==> config.mk <==
export PLATFORM = asap7
export DESIGN_NAME = sum_accumulator_flat
export DESIGN_NICKNAME = d
export VERILOG_FILES = /design/src/rtl/accum_pkg.sv /design/src/rtl/sum_accumulator_if.sv /design/src/rtl/accum_mean.sv /design/src/rtl/sum_accumulator.sv /design/src/flat_wrapper.sv
export SDC_FILE = /design/constraint.sdc
export NUM_CORES = 1
export LEC_CHECK = 0
export ABC_AREA = 1
export ABC_CLOCK_PERIOD_IN_PS = 1260
export BUFFER_PORTS_ARGS = -buffer_cell BUFx2_ASAP7_75t_R
export CORE_MARGIN = 1.5
export CORE_UTILIZATION = 57
export CORNER = WC
export DETAILED_ROUTE_END_ITERATION = 12
export GPL_ROUTABILITY_DRIVEN = 0
export GPL_TIMING_DRIVEN = 0
export MAX_ROUTING_LAYER = M5
export PLACE_DENSITY = 0.8
export SYNTH_ARGS = -nofsm -noshare
export SYNTH_HDL_FRONTEND = slang
export SYNTH_SLANG_ARGS = --single-unit
==> constraint.sdc <==
# times in ps, capacitances in fF
create_clock -name clk -period 1260 [get_ports clk]
set_input_delay 63 -clock clk [delete_from_list [all_inputs] [get_ports clk]]
set_output_delay 63 -clock clk [all_outputs]
set_load 2 [all_outputs]
==> src/rtl/accum_pkg.sv <==
// Shared definitions for the sum_accumulator block: state encoding and default widths.
package accum_pkg;
  localparam int DEF_IN_W    = 11;
  localparam int DEF_N_LOG2  = 3;
  localparam int FRAME_CNT_W = 8;

  typedef enum logic {
    ST_ACC = 1'b0,
    ST_OUT = 1'b1
  } state_t;
endpackage

==> src/rtl/sum_accumulator_if.sv <==
// Sample-in / frame-result-out handshake bundle for sum_accumulator.
interface sum_accumulator_if
  import accum_pkg::*;
#(
  parameter int IN_W   = DEF_IN_W,
  parameter int N_LOG2 = DEF_N_LOG2
);
  localparam int ACC_W = IN_W + N_LOG2;

  logic              in_valid;
  logic              in_ready;
  logic [IN_W-1:0]   in_data;
  logic              out_valid;
  logic              out_ready;
  logic [ACC_W-1:0]  out_sum;
  logic [IN_W-1:0]   out_mean;

  modport master (
    output in_valid, in_data, out_ready,
    input  in_ready, out_valid, out_sum, out_mean
  );

  modport slave (
    input  in_valid, in_data, out_ready,
    output in_ready, out_valid, out_sum, out_mean
  );
endinterface

==> src/rtl/accum_mean.sv <==
// Combinational frame total -> mean. Define SUM_ACCUMULATOR_ROUND_EN for round-half-up
// with saturation; otherwise the mean truncates.
module accum_mean
  import accum_pkg::*;
#(
  parameter int IN_W   = DEF_IN_W,
  parameter int N_LOG2 = DEF_N_LOG2
) (
  input  logic [IN_W+N_LOG2-1:0] i_total,
  output logic [IN_W-1:0]        o_mean
);
  localparam int ACC_W = IN_W + N_LOG2;

`ifdef SUM_ACCUMULATOR_ROUND_EN
  localparam logic [ACC_W:0] HALF = (ACC_W+1)'(1) << (N_LOG2 - 1);

  // Bias by half an LSB of the result, then clamp if the bias carried past IN_W bits.
  function automatic logic [IN_W-1:0] mean_round(input logic [ACC_W-1:0] t);
    logic [ACC_W:0]        biased;
    logic [ACC_W-N_LOG2:0] q;
    biased = {1'b0, t} + HALF;
    q      = biased[ACC_W:N_LOG2];
    return q[IN_W] ? {IN_W{1'b1}} : q[IN_W-1:0];
  endfunction

  assign o_mean = mean_round(i_total);
`else
  function automatic logic [IN_W-1:0] mean_trunc(input logic [ACC_W-1:0] t);
    return t[ACC_W-1:N_LOG2];
  endfunction

  assign o_mean = mean_trunc(i_total);
`endif
endmodule

==> src/rtl/sum_accumulator.sv <==
// Accumulates 2**N_LOG2 unsigned samples per frame and presents total and mean on an
// output handshake. Mean rounding is selected by SUM_ACCUMULATOR_ROUND_EN (see accum_mean).
module sum_accumulator
  import accum_pkg::*;
#(
  parameter int IN_W   = DEF_IN_W,
  parameter int N_LOG2 = DEF_N_LOG2
) (
  input  logic                   clk,
  input  logic                   rst_n,
  input  logic                   clr,
  sum_accumulator_if.slave       bus,
  output logic [FRAME_CNT_W-1:0] frame_cnt
);
  localparam int ACC_W = IN_W + N_LOG2;

  state_t                 r_state;
  state_t                 w_state_nxt;
  logic [ACC_W-1:0]       r_acc;
  logic [N_LOG2-1:0]      r_cnt;
  logic [ACC_W-1:0]       r_out_sum;
  logic [IN_W-1:0]        r_out_mean;
  logic [FRAME_CNT_W-1:0] r_frame_cnt;

  logic [ACC_W-1:0]       w_total;
  logic [IN_W-1:0]        w_mean;
  logic                   w_in_fire;
  logic                   w_last;
  logic                   w_out_fire;

  // clr beats a coincident sample or result handshake.
  assign w_in_fire  = (r_state == ST_ACC) && bus.in_valid && !clr;
  assign w_last     = w_in_fire && (&r_cnt);
  assign w_out_fire = (r_state == ST_OUT) && bus.out_ready && !clr;
  assign w_total    = r_acc + ACC_W'(bus.in_data);

  accum_mean #(
    .IN_W   (IN_W),
    .N_LOG2 (N_LOG2)
  ) u_mean (
    .i_total (w_total),
    .o_mean  (w_mean)
  );

  always_ff @(posedge clk) begin
    if (!rst_n) begin
      r_state <= ST_ACC;
    end else begin
      r_state <= w_state_nxt;
    end
  end

  always_comb begin
    w_state_nxt = r_state;
    case (r_state)
      ST_ACC:  if (w_last) w_state_nxt = ST_OUT;
      ST_OUT:  if (clr || w_out_fire) w_state_nxt = ST_ACC;
      default: w_state_nxt = ST_ACC;
    endcase
  end

  always_comb begin
    bus.in_ready  = 1'b0;
    bus.out_valid = 1'b0;
    case (r_state)
      ST_ACC:  bus.in_ready  = rst_n;
      ST_OUT:  bus.out_valid = 1'b1;
      default: ;
    endcase
  end

  always_ff @(posedge clk) begin
    if (!rst_n) begin
      r_acc      <= '0;
      r_cnt      <= '0;
      r_out_sum  <= '0;
      r_out_mean <= '0;
    end else if (clr && (r_state == ST_ACC)) begin
      r_acc <= '0;
      r_cnt <= '0;
    end else if (w_last) begin
      r_out_sum  <= w_total;
      r_out_mean <= w_mean;
      r_acc      <= '0;
      r_cnt      <= '0;
    end else if (w_in_fire) begin
      r_acc <= w_total;
      r_cnt <= r_cnt + 1'b1;
    end
  end

  always_ff @(posedge clk) begin
    if (!rst_n) begin
      r_frame_cnt <= '0;
    end else if (w_out_fire) begin
      r_frame_cnt <= r_frame_cnt + 1'b1;
    end
  end

  assign bus.out_sum  = r_out_sum;
  assign bus.out_mean = r_out_mean;
  assign frame_cnt    = r_frame_cnt;
endmodule

==> src/flat_wrapper.sv <==
// flat-port wrapper written by rule: the top's interface ports become plain ports
module sum_accumulator_flat import accum_pkg::*;
#(
  parameter int IN_W   = DEF_IN_W,
  parameter int N_LOG2 = DEF_N_LOG2
)
  (clk, rst_n, clr, frame_cnt, bus_in_valid, bus_in_data, bus_out_ready, bus_in_ready, bus_out_valid, bus_out_sum, bus_out_mean);
  sum_accumulator_if #(.IN_W(IN_W), .N_LOG2(N_LOG2)) bus_i ();
  input  logic clk;
  input  logic rst_n;
  input  logic clr;
  output logic [FRAME_CNT_W-1:0] frame_cnt;
  input wire logic [$bits(bus_i.in_valid)-1:0] bus_in_valid;
  input wire logic [$bits(bus_i.in_data)-1:0] bus_in_data;
  input wire logic [$bits(bus_i.out_ready)-1:0] bus_out_ready;
  output wire logic [$bits(bus_i.in_ready)-1:0] bus_in_ready;
  output wire logic [$bits(bus_i.out_valid)-1:0] bus_out_valid;
  output wire logic [$bits(bus_i.out_sum)-1:0] bus_out_sum;
  output wire logic [$bits(bus_i.out_mean)-1:0] bus_out_mean;
  assign bus_i.in_valid = bus_in_valid;
  assign bus_i.in_data = bus_in_data;
  assign bus_i.out_ready = bus_out_ready;
  assign bus_in_ready = bus_i.in_ready;
  assign bus_out_valid = bus_i.out_valid;
  assign bus_out_sum = bus_i.out_sum;
  assign bus_out_mean = bus_i.out_mean;
  sum_accumulator #(.IN_W(IN_W), .N_LOG2(N_LOG2)) u_core (.clk(clk), .rst_n(rst_n), .clr(clr), .bus(bus_i), .frame_cnt(frame_cnt));
endmodule
==> reports/results.tsv, run 1 <==
stage	metric	value	unit
critical_path	crit path capture type	flip-flop	
yosys	net count after synthesis	343	
timing	Final Setup Violations	0	
global_routing	largest net degree at the start of global routing	13	
global_routing	Total Routing Usage GR	0.0875	
clocking	CTS tree	built	
floorplanning	die extent in x	11.2	microns
yosys	Mapped Avg Cell Area	0.117	sq um
floorplanning	Die Ht	11.2	microns
pwr	Leak	572	nW
run	Max Cap Viol	0	
status	outcome	finished clean	
floorplanning	Core Footprint	63.8	sq um
critical_path	crit path launch type	flip-flop	
clocking	root buffer cell	BUFx2	
critical_path	Data arrival, critical path	578	ps
timing	setup TNS	0	ps
cells_and_area	Final nets	399	
timing	slew margin rel.	0.567	
pwr	Worst VDD drop	0.420	mV
critical_path	critical path peak fanout	10	
detailed_routing	Detailed Routing Iterations Pass 1	2	
yosys	Syn. warnings	1	
floorplanning	initial core utilization	0.596	
detailed_routing	detailed-route wire length	658	microns
yosys	cells after synthesis	326	
clocking	Clk Latency, worst-skew pair	80	ps
placed_design	DP Wirelength	565	microns
detailed_routing	DR iter-0 viols	44	
critical_path	Req. time, crit path	1318	ps
floorplanning	die footprint	125	sq um
detailed_routing	Vias	2655	
timing	Max Clk Rate	1920	MHz
placed_design	IO buf count	49	
floorplanning	Rows	29	
clocking	Max clock buf depth	2	
timing	Final Hold Vio Count	0	
detailed_routing	Vias/cell	6.02	
timing	Worst-Margin Slew	139	ps
clocking	hold_buf cts	0	
yosys	Netlist cell types	28	
timing	Final Skew	7.84	ps
clocking	clock slew at reported path FFs	57	ps
cells_and_area	most common cell after layout, fill and taps aside	BUFx2	
yosys	Mapped Area	38.1	sq um
cells_and_area	layout cell share with drive strength beyond 1	0.313	
global_routing	vias in the first global route	2504	
detailed_routing	Routed Antenna Nets	0	
detailed_routing	wire length per cell	1.49	microns
worst_hold_path	Worst Hold Class	input port to flip-flop	
timing	RSZ-0062 raised after global routing	false	
cells_and_area	area delta synth->final	15.6	%
yosys	Seq cells post-synth	40	
cells_and_area	Design Area, Final	44.0	sq um
clocking	Resized cells post-CTS	0	
critical_path	CP Class	flip-flop to flip-flop	
timing	max-slew violations	0	
detailed_routing	Remaining DRCs	0	
floorplanning	# IOs	51	
timing	ratio of final minimum period to clock period	0.412	
clocking	Num CTS Buffers	5	
global_routing	GRT Residual Overflow	0	
clocking	# clock sinks	40	
cells_and_area	most frequent cells in the layout	BUFx2, INVx1, NAND2x1	
cells_and_area	diode count	0	
placed_design	DP Area	43.3	sq um
clocking	H-tree depth	2	
pwr	P per Cell Area	1280	mW/mm^2
yosys	part of the Yosys area used for sequential elements	0.306	
global_routing	first-pass GRT wire length	1090	microns
clocking	Post-CTS Setup Inserts	0	
timing	minimum clock period	520	ps
==> layer usage <==
layer	GRT usage	routed length (microns)	vias up
M2	0.138	254	1386
M5	0.0320	47	0
M3	0.138	316	116
M4	0.0197	39	39
M7	-	0	-
M1	-	-	1114
M6	-	0	0
==> registers in the layout (all words and copies together) (netlist names) <==
register / cells
u_core.frame_cnt: 8
u_core.bus.out_sum: 3
u_core.r_state: 1
u_core.r_cnt: 3
u_core.bus.out_mean: 11
u_core.r_acc: 14
==> critical path, cell delays in order (launching register included) <==
cell,delay (ps)
DFFHQNx1,112
AND3x1,40
BUFx6f,33
NAND2x2,26
NOR2x2,26
NAND2x2,45
NAND2x2,46
AOI21x1,54
BUFx3,60
AND3x2,49
==> cell type report <==
class                           instances  area (sq um)
Sequential cell                        40          11.7
Fill cell                             384          19.8
Timing Repair Buffer                   49          3.57
Clock buffer                            7         0.598
Tap cell                               58          1.69
Buffer                                 17          1.33
Multi-Input combinational cell        203          22.2
Inverter                               66          2.90
Clock inverter                          1        0.0729
==> cells by family after synthesis <==
group	after synthesis	share of synthesized area
AND/OR/NAND/NOR	104	0.252
buffers and inverters	83	0.111
AO/OA/AOI/OAI	77	0.238
flip-flops	40	0.306
XOR/XNOR	20	0.0842
adder cells (fa/ha/maj)	2	0.00881
==> stage by stage <==
| stage | setup WS (ps) | total power [W] | std cells | hold slack [ps] | util |
|---|---|---|---|---|---|
| after floorplan | 796 | 0.0000401 | 326 | 74.3 | - |
| after global placement | 749 | 0.0000419 | 433 | 76.8 | 0.679 |
| after detailed placement | 747 | 0.0000421 | 433 | 77.2 | 0.679 |
| after CTS | 737 | 0.0000565 | 441 | 11.0 | 0.689 |
| after global routing | 714 | 0.0000581 | 441 | 7.23 | 0.689 |
| final | 740 | 0.0000562 | 441 | 14.6 | 0.689 |
==> final timing paths <==
path / startpoint / to / slack, ps / cells past startpoint
worst min register to register: u_core.bus.out_mean[1] / u_core.bus.out_mean[1] / 76 / 1
worst max register to register: u_core.r_state / u_core.r_cnt[0] / 740 / 9
worst max-delay path: u_core.r_state / u_core.r_cnt[0] / 740 / 9
worst min-delay path: bus_out_ready / u_core.r_state / 15 / 3
==> synthesized netlist by cell type, drive strengths merged <==
library cell | number | area share
AND2 | 13 | 0.030
AND3 | 11 | 0.026
AND4 | 1 | 0.0027
AO21 | 12 | 0.028
AO22 | 4 | 0.014
AOI21 | 33 | 0.10
AOI211 | 4 | 0.018
AOI22 | 1 | 0.0038
BUF | 17 | 0.035
DFFHQN | 40 | 0.31
FA | 1 | 0.0054
INV | 66 | 0.076
MAJ | 1 | 0.0034
NAND2 | 46 | 0.11
NAND3 | 3 | 0.013
NOR2 | 29 | 0.068
OA21 | 5 | 0.013
OAI21 | 12 | 0.037
OAI22 | 6 | 0.023
OR3 | 1 | 0.0023
XNOR2 | 6 | 0.025
XOR2 | 14 | 0.059
==> power breakdown <==
part | internal (W) | switching (W) | total [W]
combinational | 0.00000417 | 0.00000582 | 0.0000104
sequential | 0.0000298 | 0.000000389 | 0.0000303
clock | 0.00000571 | 0.00000974 | 0.0000155
total | 0.0000397 | 0.0000159 | 0.0000562
Note: power is estimated with default switching activity, not from simulation.
==> run 2, diff against run 1 <==
ABC_CLOCK_PERIOD_IN_PS = 540   (was 1260)
clock period = 540 ps   (was 1260 ps; I/O delays follow)
==> run 2 against run 1 <==
  * Power rose by 130%
  * Combinational power rose by 130%
  * Die area did not move
  * Via count rose by 1.4%
  * Sequential power rose by 130%
  * Core utilization rose by 0.91 points
  * Sequential share of layout area fell by 0.35 points
  * Clock-buffer cell count did not move
  * Hold slack improved by 0.73 ps
  * Critical path depth did not move
  * Critical endpoint unchanged
  * Highest routed layer unchanged
==> reports/results.tsv, run 2 (synthesized netlist as in run 1, its figures left out) <==
stage	metric	value	unit	change
critical_path	crit path capture type	flip-flop		
cells_and_area	diode count	0		unchanged
cells_and_area	# fillers	379		-1.3%
cells_and_area	Final nets	407		+2.0%
placed_design	Cells after DPL	433		unchanged
global_routing	GRT Residual Overflow	0		unchanged
floorplanning	# IOs	51		unchanged
critical_path	critical path peak fanout	10		unchanged
timing	minimum clock period	500	ps	-19.6 ps
critical_path	R2R Path End	u_core.r_cnt[0]		
worst_hold_path	hold depth	3		unchanged
clocking	H-tree depth	2		unchanged
critical_path	critical path's slowest cell	DFFHQNx1		
clocking	clock slew at reported path FFs	60	ps	+2 ps
floorplanning	die extent in x	11.2	microns	unchanged
detailed_routing	Vias	2693		+1.4%
timing	max-slew violations	0		unchanged
floorplanning	Core Footprint	63.8	sq um	unchanged
floorplanning	Rows	29		unchanged
status	outcome	finished clean		
detailed_routing	Routed Antenna Nets	0		unchanged
global_routing	vias in the first global route	2533		+1.2%
clocking	Max clock buf depth	2		unchanged
critical_path	Req. time, crit path	598	ps	-720 ps
cells_and_area	fin cells	449		+1.8%
clocking	Clk Latency, worst-skew pair	80	ps	about the same
timing	RSZ-0062 raised after global routing	false		
critical_path	R2R Setup Slk	40	ps	-700 ps
timing	Final Skew	8.25	ps	+0.413 ps
global_routing	first-pass GRT wire length	1100	microns	+1.0%
placed_design	IO buf count	49		unchanged
critical_path	Data arrival, critical path	558	ps	-20 ps
pwr	total power	0.000131	W	+130%
floorplanning	die footprint	125	sq um	unchanged
worst_hold_path	Worst Hold Class	input port to flip-flop		
critical_path	crit path launch type	flip-flop		
timing	final setup margin	40.0	ps	-700 ps
global_routing	Total Routing Usage GR	0.0882		+0.000736
worst_hold_path	hold endpoint	u_core.bus.out_sum[0]		
cells_and_area	max FFs per register	14		unchanged
clocking	# clock sinks	40		unchanged
timing	ratio of final minimum period to clock period	0.926		+0.513
cells_and_area	Biggest register	u_core.r_acc		
critical_path	CP Class	flip-flop to flip-flop		
floorplanning	Die Ht	11.2	microns	unchanged
floorplanning	initial core utilization	0.596		unchanged
critical_path	Largest stage delay, worst path	96	ps	-16 ps
detailed_routing	detailed-route wire length	665	microns	+1.1%
cells_and_area	layout cell share with drive strength beyond 1	0.327		+0.0140
clocking	CTS tree	built		
timing	Worst-Margin Slew	139	ps	-0.0408 ps
timing	slew margin rel.	0.567		about the same
placed_design	DP Area	43.3	sq um	unchanged
cells_and_area	most frequent cells in the layout	BUFx2, INVx1, NAND2x1		
timing	Final Hold Vio Count	0		unchanged
detailed_routing	Detailed Routing Iterations Pass 1	2		unchanged
cells_and_area	Design Area, Final	44.6	sq um	+1.3%
critical_path	R2R depth	9		unchanged
placed_design	DP Wirelength	565	microns	unchanged
critical_path	CP Cell Sequence	AND3x1 > BUFx6f > NAND2x2 > NOR2x2 > NAND2x2 > NAND2x2 > AOI21x1 > BUFx3 > AND3x2		
timing	setup TNS	0	ps	unchanged
cells_and_area	area delta synth->final	17.1	%	
worst_hold_path	min-delay src	bus_in_data[0]		
run	Max Cap Viol	0		unchanged
timing	Max Clk Rate	2000	MHz	+3.9%
pwr	P per Cell Area	2940	mW/mm^2	+130%
clocking	Num CTS Buffers	5		unchanged
detailed_routing	Vias/cell	6.00		-0.38%
pwr	Leak	582	nW	+1.8%
detailed_routing	Remaining DRCs	0		unchanged
critical_path	reg-to-reg critical path startpoint	u_core.r_state		
clocking	root buffer cell	BUFx2		
detailed_routing	wire length per cell	1.48	microns	-0.74%
pwr	Worst VDD drop	0.981	mV	+130%
clocking	Resized cells post-CTS	0		unchanged
detailed_routing	DR iter-0 viols	52		+18%
timing	Final Setup Violations	0		unchanged
placed_design	dpl ws	29.3	ps	-717 ps
critical_path	Crit path top cell by count	NAND2x2		
global_routing	largest net degree at the start of global routing	13		unchanged
cells_and_area	most common cell after layout, fill and taps aside	BUFx2		
==> run 2: changes by cell type in the layout (fill, tap and decap cells not counted) <==
cell,previous run,this run
BUFx2,69,77
==> run 2: cell type report <==
type | count | area, sq um | share of cell area
Buffer | 17 | 1.33 | 0.0297
Clock buffer | 7 | 0.598 | 0.0134
Sequential cell | 40 | 11.7 | 0.262
Multi-Input combinational cell | 203 | 22.2 | 0.498
Timing Repair Buffer | 57 | 4.16 | 0.0932
Tap cell | 58 | 1.69 | 0.0379
Clock inverter | 1 | 0.0729 | 0.00163
Inverter | 66 | 2.90 | 0.0651
==> run 2: per-stage QoR <==
stage,util,hold slack (ps)
6_report,0.699,15.3
5_1_grt,0.699,8.72
4_1_cts,0.695,0.699
3_5_place_dp,0.679,74.6
3_3_place_gp,0.679,73.3
2_1_floorplan,-,45.2
==> run 2: what timing repair did <==
item,4_1_cts,5_1_grt
endpoints found under the setup margin,0,4
setup buffers,0,1
hold buffers,5,2
hold endpoints to repair,4,2
==> run 2: power by group <==
group | switching [W] | internal, W | total [W] | leakage [nW]
Sequential | 0.000000909 | 0.0000696 | 0.0000706 | 101
Clock | 0.0000230 | 0.0000133 | 0.0000363 | 9.55
Combinational | 0.0000137 | 0.0000101 | 0.0000242 | 471
Total | 0.0000375 | 0.0000930 | 0.000131 | 582
==> run 2: per-layer routing <==
layer  part of all wire  vias to the layer above  wire [microns]  GRT usage
M1                    -                     1130               -          -
M2                 0.39                     1406             257      0.139
M3                 0.49                      118             325      0.140
M4                0.056                       39              37     0.0197
M5                0.068                        0              45     0.0307
M6                    0                        0               0          -
M7                    0                        -               0          -
==> run 2: worst max-delay path by stage <==
stage / from / end / slack [ps] / depth (start not counted)
2_1_floorplan: u_core.r_state / u_core.r_cnt[0] / 76 / 9
3_3_place_gp: u_core.r_state / u_core.r_cnt[0] / 31 / 9
3_5_place_dp: u_core.r_state / u_core.r_cnt[1] / 29 / 9
4_1_cts: u_core.r_state / u_core.r_cnt[0] / 17 / 9
5_1_grt: u_core.r_state / u_core.r_cnt[0] / 16 / 9
6_report: u_core.r_state / u_core.r_cnt[0] / 40 / 9
==> run 2: worst max-delay path, delay by kind of cell (launching register included) <==
family | cells | cell delay, ps
AOI/OAI and AO/OA | 1 | 54
buffers and inverters | 2 | 93
DFF | 1 | 96
and+or+nand+nor | 6 | 229
==> run 3, diff against run 2 <==
ABC_AREA = default   (was 1)
CORE_UTILIZATION = 45   (was 57)
PLACE_DENSITY = 0.66   (was 0.8)
SETUP_SLACK_MARGIN = 2.0   (was default)
==> run 3 against run 2 <==
  * Power is 9.1% higher
  * Wire length is 7.8% higher
  * Synthesized cell count is 8.9% lower
  * Via count is 0.30% higher
  * Core utilization is 15 points lower
  * Clock-buffer cell count is 1 lower
  * First-iteration DRC count is 9.6% lower
  * Cell area is 1.6% lower
  * Register-to-register slack worse by 9.6 ps
  * Clock skew is 0.12 ps lower
  * Critical path type unchanged
  * Critical endpoint is now u_core.r_acc[8]
  * Largest power group unchanged
==> reports/results.tsv, run 3 <==
stage	metric	value	unit	change
status	outcome	finished clean		
yosys	top cell type's share of synthesized area	0.318		+0.0113
cells_and_area	layout cell share with drive strength beyond 1	0.452		+0.124
detailed_routing	wire length on M2	303	microns	+18%
clocking	Max clock buf depth	2		unchanged
pwr	total power	0.000143	W	+9.1%
timing	setup TNS	0	ps	unchanged
critical_path	crit path launch	u_core.r_acc[0]		
cells_and_area	Final nets	379		-6.9%
timing	slew margin rel.	0.634		+0.0668
global_routing	GRT Residual Overflow	0		unchanged
floorplanning	die extent in x	12.0	microns	+7.7%
yosys	simple-gate share of the synthesized area	0.263		+0.0109
timing	Final Skew	8.13	ps	-0.115 ps
detailed_routing	Vias/cell	6.30		+5.0%
pwr	Leak	601	nW	+3.3%
worst_hold_path	Worst Hold Class	input port to flip-flop		
critical_path	crit path capture type	flip-flop		
floorplanning	Core Footprint	80.4	sq um	+26%
critical_path	critical path's slowest cell	DFFHQNx1		
detailed_routing	M4 WL	55	microns	+49%
floorplanning	initial core utilization	0.457		-0.139
critical_path	reg-to-reg critical path startpoint	u_core.r_acc[0]		
detailed_routing	wire length per cell	1.67	microns	+13%
cells_and_area	Biggest register	u_core.r_acc		
floorplanning	die footprint	145	sq um	+16%
global_routing	largest net degree at the start of global routing	15		+2
cells_and_area	most frequent cells in the layout	BUFx2, DFFHQNx1, INVx1		
critical_path	CP Cell Sequence	INVx1 > AND2x2 > FAx1 > INVx1 > MAJx2 > MAJx2 > AO21x2 > XNOR2x2 > OR3x1 > NAND2x1		
timing	Final Setup Violations	0		unchanged
yosys	most frequent cell after synthesis	DFFHQNx1		
global_routing	vias in the first global route	2582		+1.9%
yosys	part of the Yosys area used for sequential elements	0.318		+0.0113
cells_and_area	max FFs per register	14		unchanged
run	Max Cap Viol	0		unchanged
floorplanning	Die Ht	12.0	microns	+7.7%
yosys	Mapped Avg Cell Area	0.124	sq um	+5.9%
cells_and_area	area occupied by multi-input gates	21.5	sq um	-3.2%
critical_path	CP Class	flip-flop to flip-flop		
critical_path	R2R Path End	u_core.r_acc[8]		
yosys	Mapped Area	36.7	sq um	-3.6%
yosys	asr flop ratio synth	0		unchanged
floorplanning	# IOs	51		unchanged
critical_path	critical path peak fanout	5		-5
critical_path	Largest stage delay, worst path	95	ps	about the same
critical_path	Data arrival, critical path	573	ps	+15 ps
yosys	cells after synthesis	297		-8.9%
yosys	Commonest cells post-synth	DFFHQNx1, INVx1, AND3x1		
cells_and_area	fin cells	429		-4.5%
cells_and_area	final core occ	0.546		-0.152
timing	final setup margin	30.4	ps	-9.63 ps
timing	Max Clk Rate	1960	MHz	-1.9%
timing	Final Hold Vio Count	0		unchanged
placed_design	DP Wirelength	566	microns	+0.23%
cells_and_area	# fillers	471		+24%
timing	Worst-Margin Slew	117	ps	-21.4 ps
timing	ratio of final minimum period to clock period	0.944		+0.0178
cells_and_area	most common cell after layout, fill and taps aside	BUFx2		
clocking	Num CTS Buffers	5		unchanged
placed_design	Cells after DPL	413		-4.6%
detailed_routing	detailed-route wire length	717	microns	+7.8%
detailed_routing	WL M3	323	microns	-0.62%
yosys	Seq cells post-synth	40		unchanged
detailed_routing	Vias	2701		+0.30%
clocking	Clk Latency, worst-skew pair	84	ps	+4 ps
yosys	post-synthesis compound-gate area fraction	0.189		-0.0492
clocking	CTS tree	built		
detailed_routing	DR iter-0 viols	47		-9.6%
detailed_routing	Routed Antenna Nets	0		unchanged
global_routing	first-pass GRT wire length	1190	microns	+8.5%
global_routing	Total Routing Usage GR	0.0798		-0.00838
cells_and_area	diode count	0		unchanged
clocking	root buffer cell	BUFx2		
yosys	main combinational cell family by area after synthesis	simple AND/OR/NAND/NOR gates		
placed_design	dpl ws	12.6	ps	-16.7 ps
clocking	# clock sinks	40		unchanged
yosys	Netlist cell types	37		+32%
pwr	Worst VDD drop	1.10	mV	+12%
detailed_routing	Detailed Routing Iterations Pass 1	3		+1
critical_path	Req. time, crit path	603	ps	+5 ps
yosys	Syn. warnings	1		unchanged
detailed_routing	Remaining DRCs	0		unchanged
yosys	xor/xnor share of the synthesized area	0.110		+0.0253
yosys	synth top area cells	DFFHQNx1, XNOR2x2, AND3x1		
yosys	Most used DFF post-synth	DFFHQNx1		
floorplanning	Rows	33		+14%
cells_and_area	area delta synth->final	19.5	%	
cells_and_area	FF+latch area	11.7	sq um	unchanged
critical_path	Critical Path Sink	u_core.r_acc[8]		
timing	minimum clock period	510	ps	+9.63 ps
critical_path	R2R Setup Slk	30	ps	-10 ps
timing	max-slew violations	0		unchanged
yosys	net count after synthesis	314		-8.5%
pwr	P per Cell Area	3260	mW/mm^2	+11%
clocking	clock slew at reported path FFs	66	ps	+7 ps
placed_design	IO buf count	50		+2.0%
critical_path	crit path launch type	flip-flop		
timing	RSZ-0062 raised after global routing	false		
clocking	H-tree depth	2		unchanged
critical_path	R2R depth	10		+1
yosys	adder-cell share of the synthesized area	0.0234		+0.0146
yosys	post-synth top area cell	DFFHQNx1		
## run 3: changes by cell type in the layout (fill, tap and decap cells not counted), sizes merged, moves of 8 or more
cell and change:
AND3 +15, AOI21 -27, INV -24, NAND2 -30, NOR2 -21, OAI21 -9
OR2 +8, OR3 +17, XNOR2 +15, XOR2 -10
## run 3: power breakdown
part	switching (W)	internal, W
sequential	0.000000646	0.0000695
clock	0.0000261	0.0000239
combinational	0.0000114	0.0000110
total	0.0000381	0.000104
## run 3: metrics by stage
stage          hold slack [ps]  cell area [sq um]
3_3_place_gp              67.8               42.3
6_report                  7.33               43.9
3_5_place_dp              67.7               42.3
5_1_grt                   4.57               43.9
4_1_cts                   2.83               43.8
2_1_floorplan             39.8               36.7
## run 3: metal layers
layer	vias up	track usage	part of all wire
M3	119	0.116	0.45
M4	29	0.0162	0.077
M6	0	-	0
M2	1437	0.146	0.42
M5	0	0.0209	0.047
M7	-	-	0
M1	1116	-	-
## run 3: what timing repair did
action	4_1_cts	5_1_grt
pin swaps	0	0
gates resized for setup	0	1
hold buffers	6	1
setup endpoints to repair	1	1
setup buffers	1	0
hold endpoints to repair	3	1
## run 3: worst min path at each step
| stage | startpoint | endpoint | slack (ps) | depth (start not counted) |
|---|---|---|---|---|
| 5_1_grt | bus_in_data[0] | u_core.bus.out_sum[0] | 5 | 4 |
| 3_5_place_dp | bus_out_ready | u_core.r_state | 68 | 3 |
| 6_report | bus_in_data[0] | u_core.bus.out_sum[0] | 7 | 4 |
| 2_1_floorplan | clr | u_core.r_state | 40 | 2 |
| 3_3_place_gp | bus_out_ready | u_core.r_state | 68 | 3 |
| 4_1_cts | rst_n | u_core.frame_cnt[0] | 3 | 3 |
## run 3: critical path, delay by kind of cell, from the launching register on
kind                       cells  cell delay, ps
xor gates and xnor gates       1              50
buffers and inverters          2              47
DFF                            1              95
and+or+nand+nor                3             105
adders and majority gates      3             138
AOI/OAI and AO/OA              1              54
## run 3: final cells by class
class                   instances  share of cell area
clock buffers                   6              0.0183
flip-flops and latches         40               0.266
clock inverters                 2             0.00432
well taps                      66              0.0439
repair buffers                 58              0.0963
multi-input cells             192               0.489
plain buffers                  24              0.0402
inverters                      41              0.0419
## run 3: cells by family after synthesis
| logic type | Yosys count |
|---|---|
| and+or+nand+nor | 107 |
| adders and majority gates | 6 |
| AOI/OAI and AO/OA | 54 |
| DFF | 40 |
| xor gates and xnor gates | 25 |
| buffers and inverters | 65 |
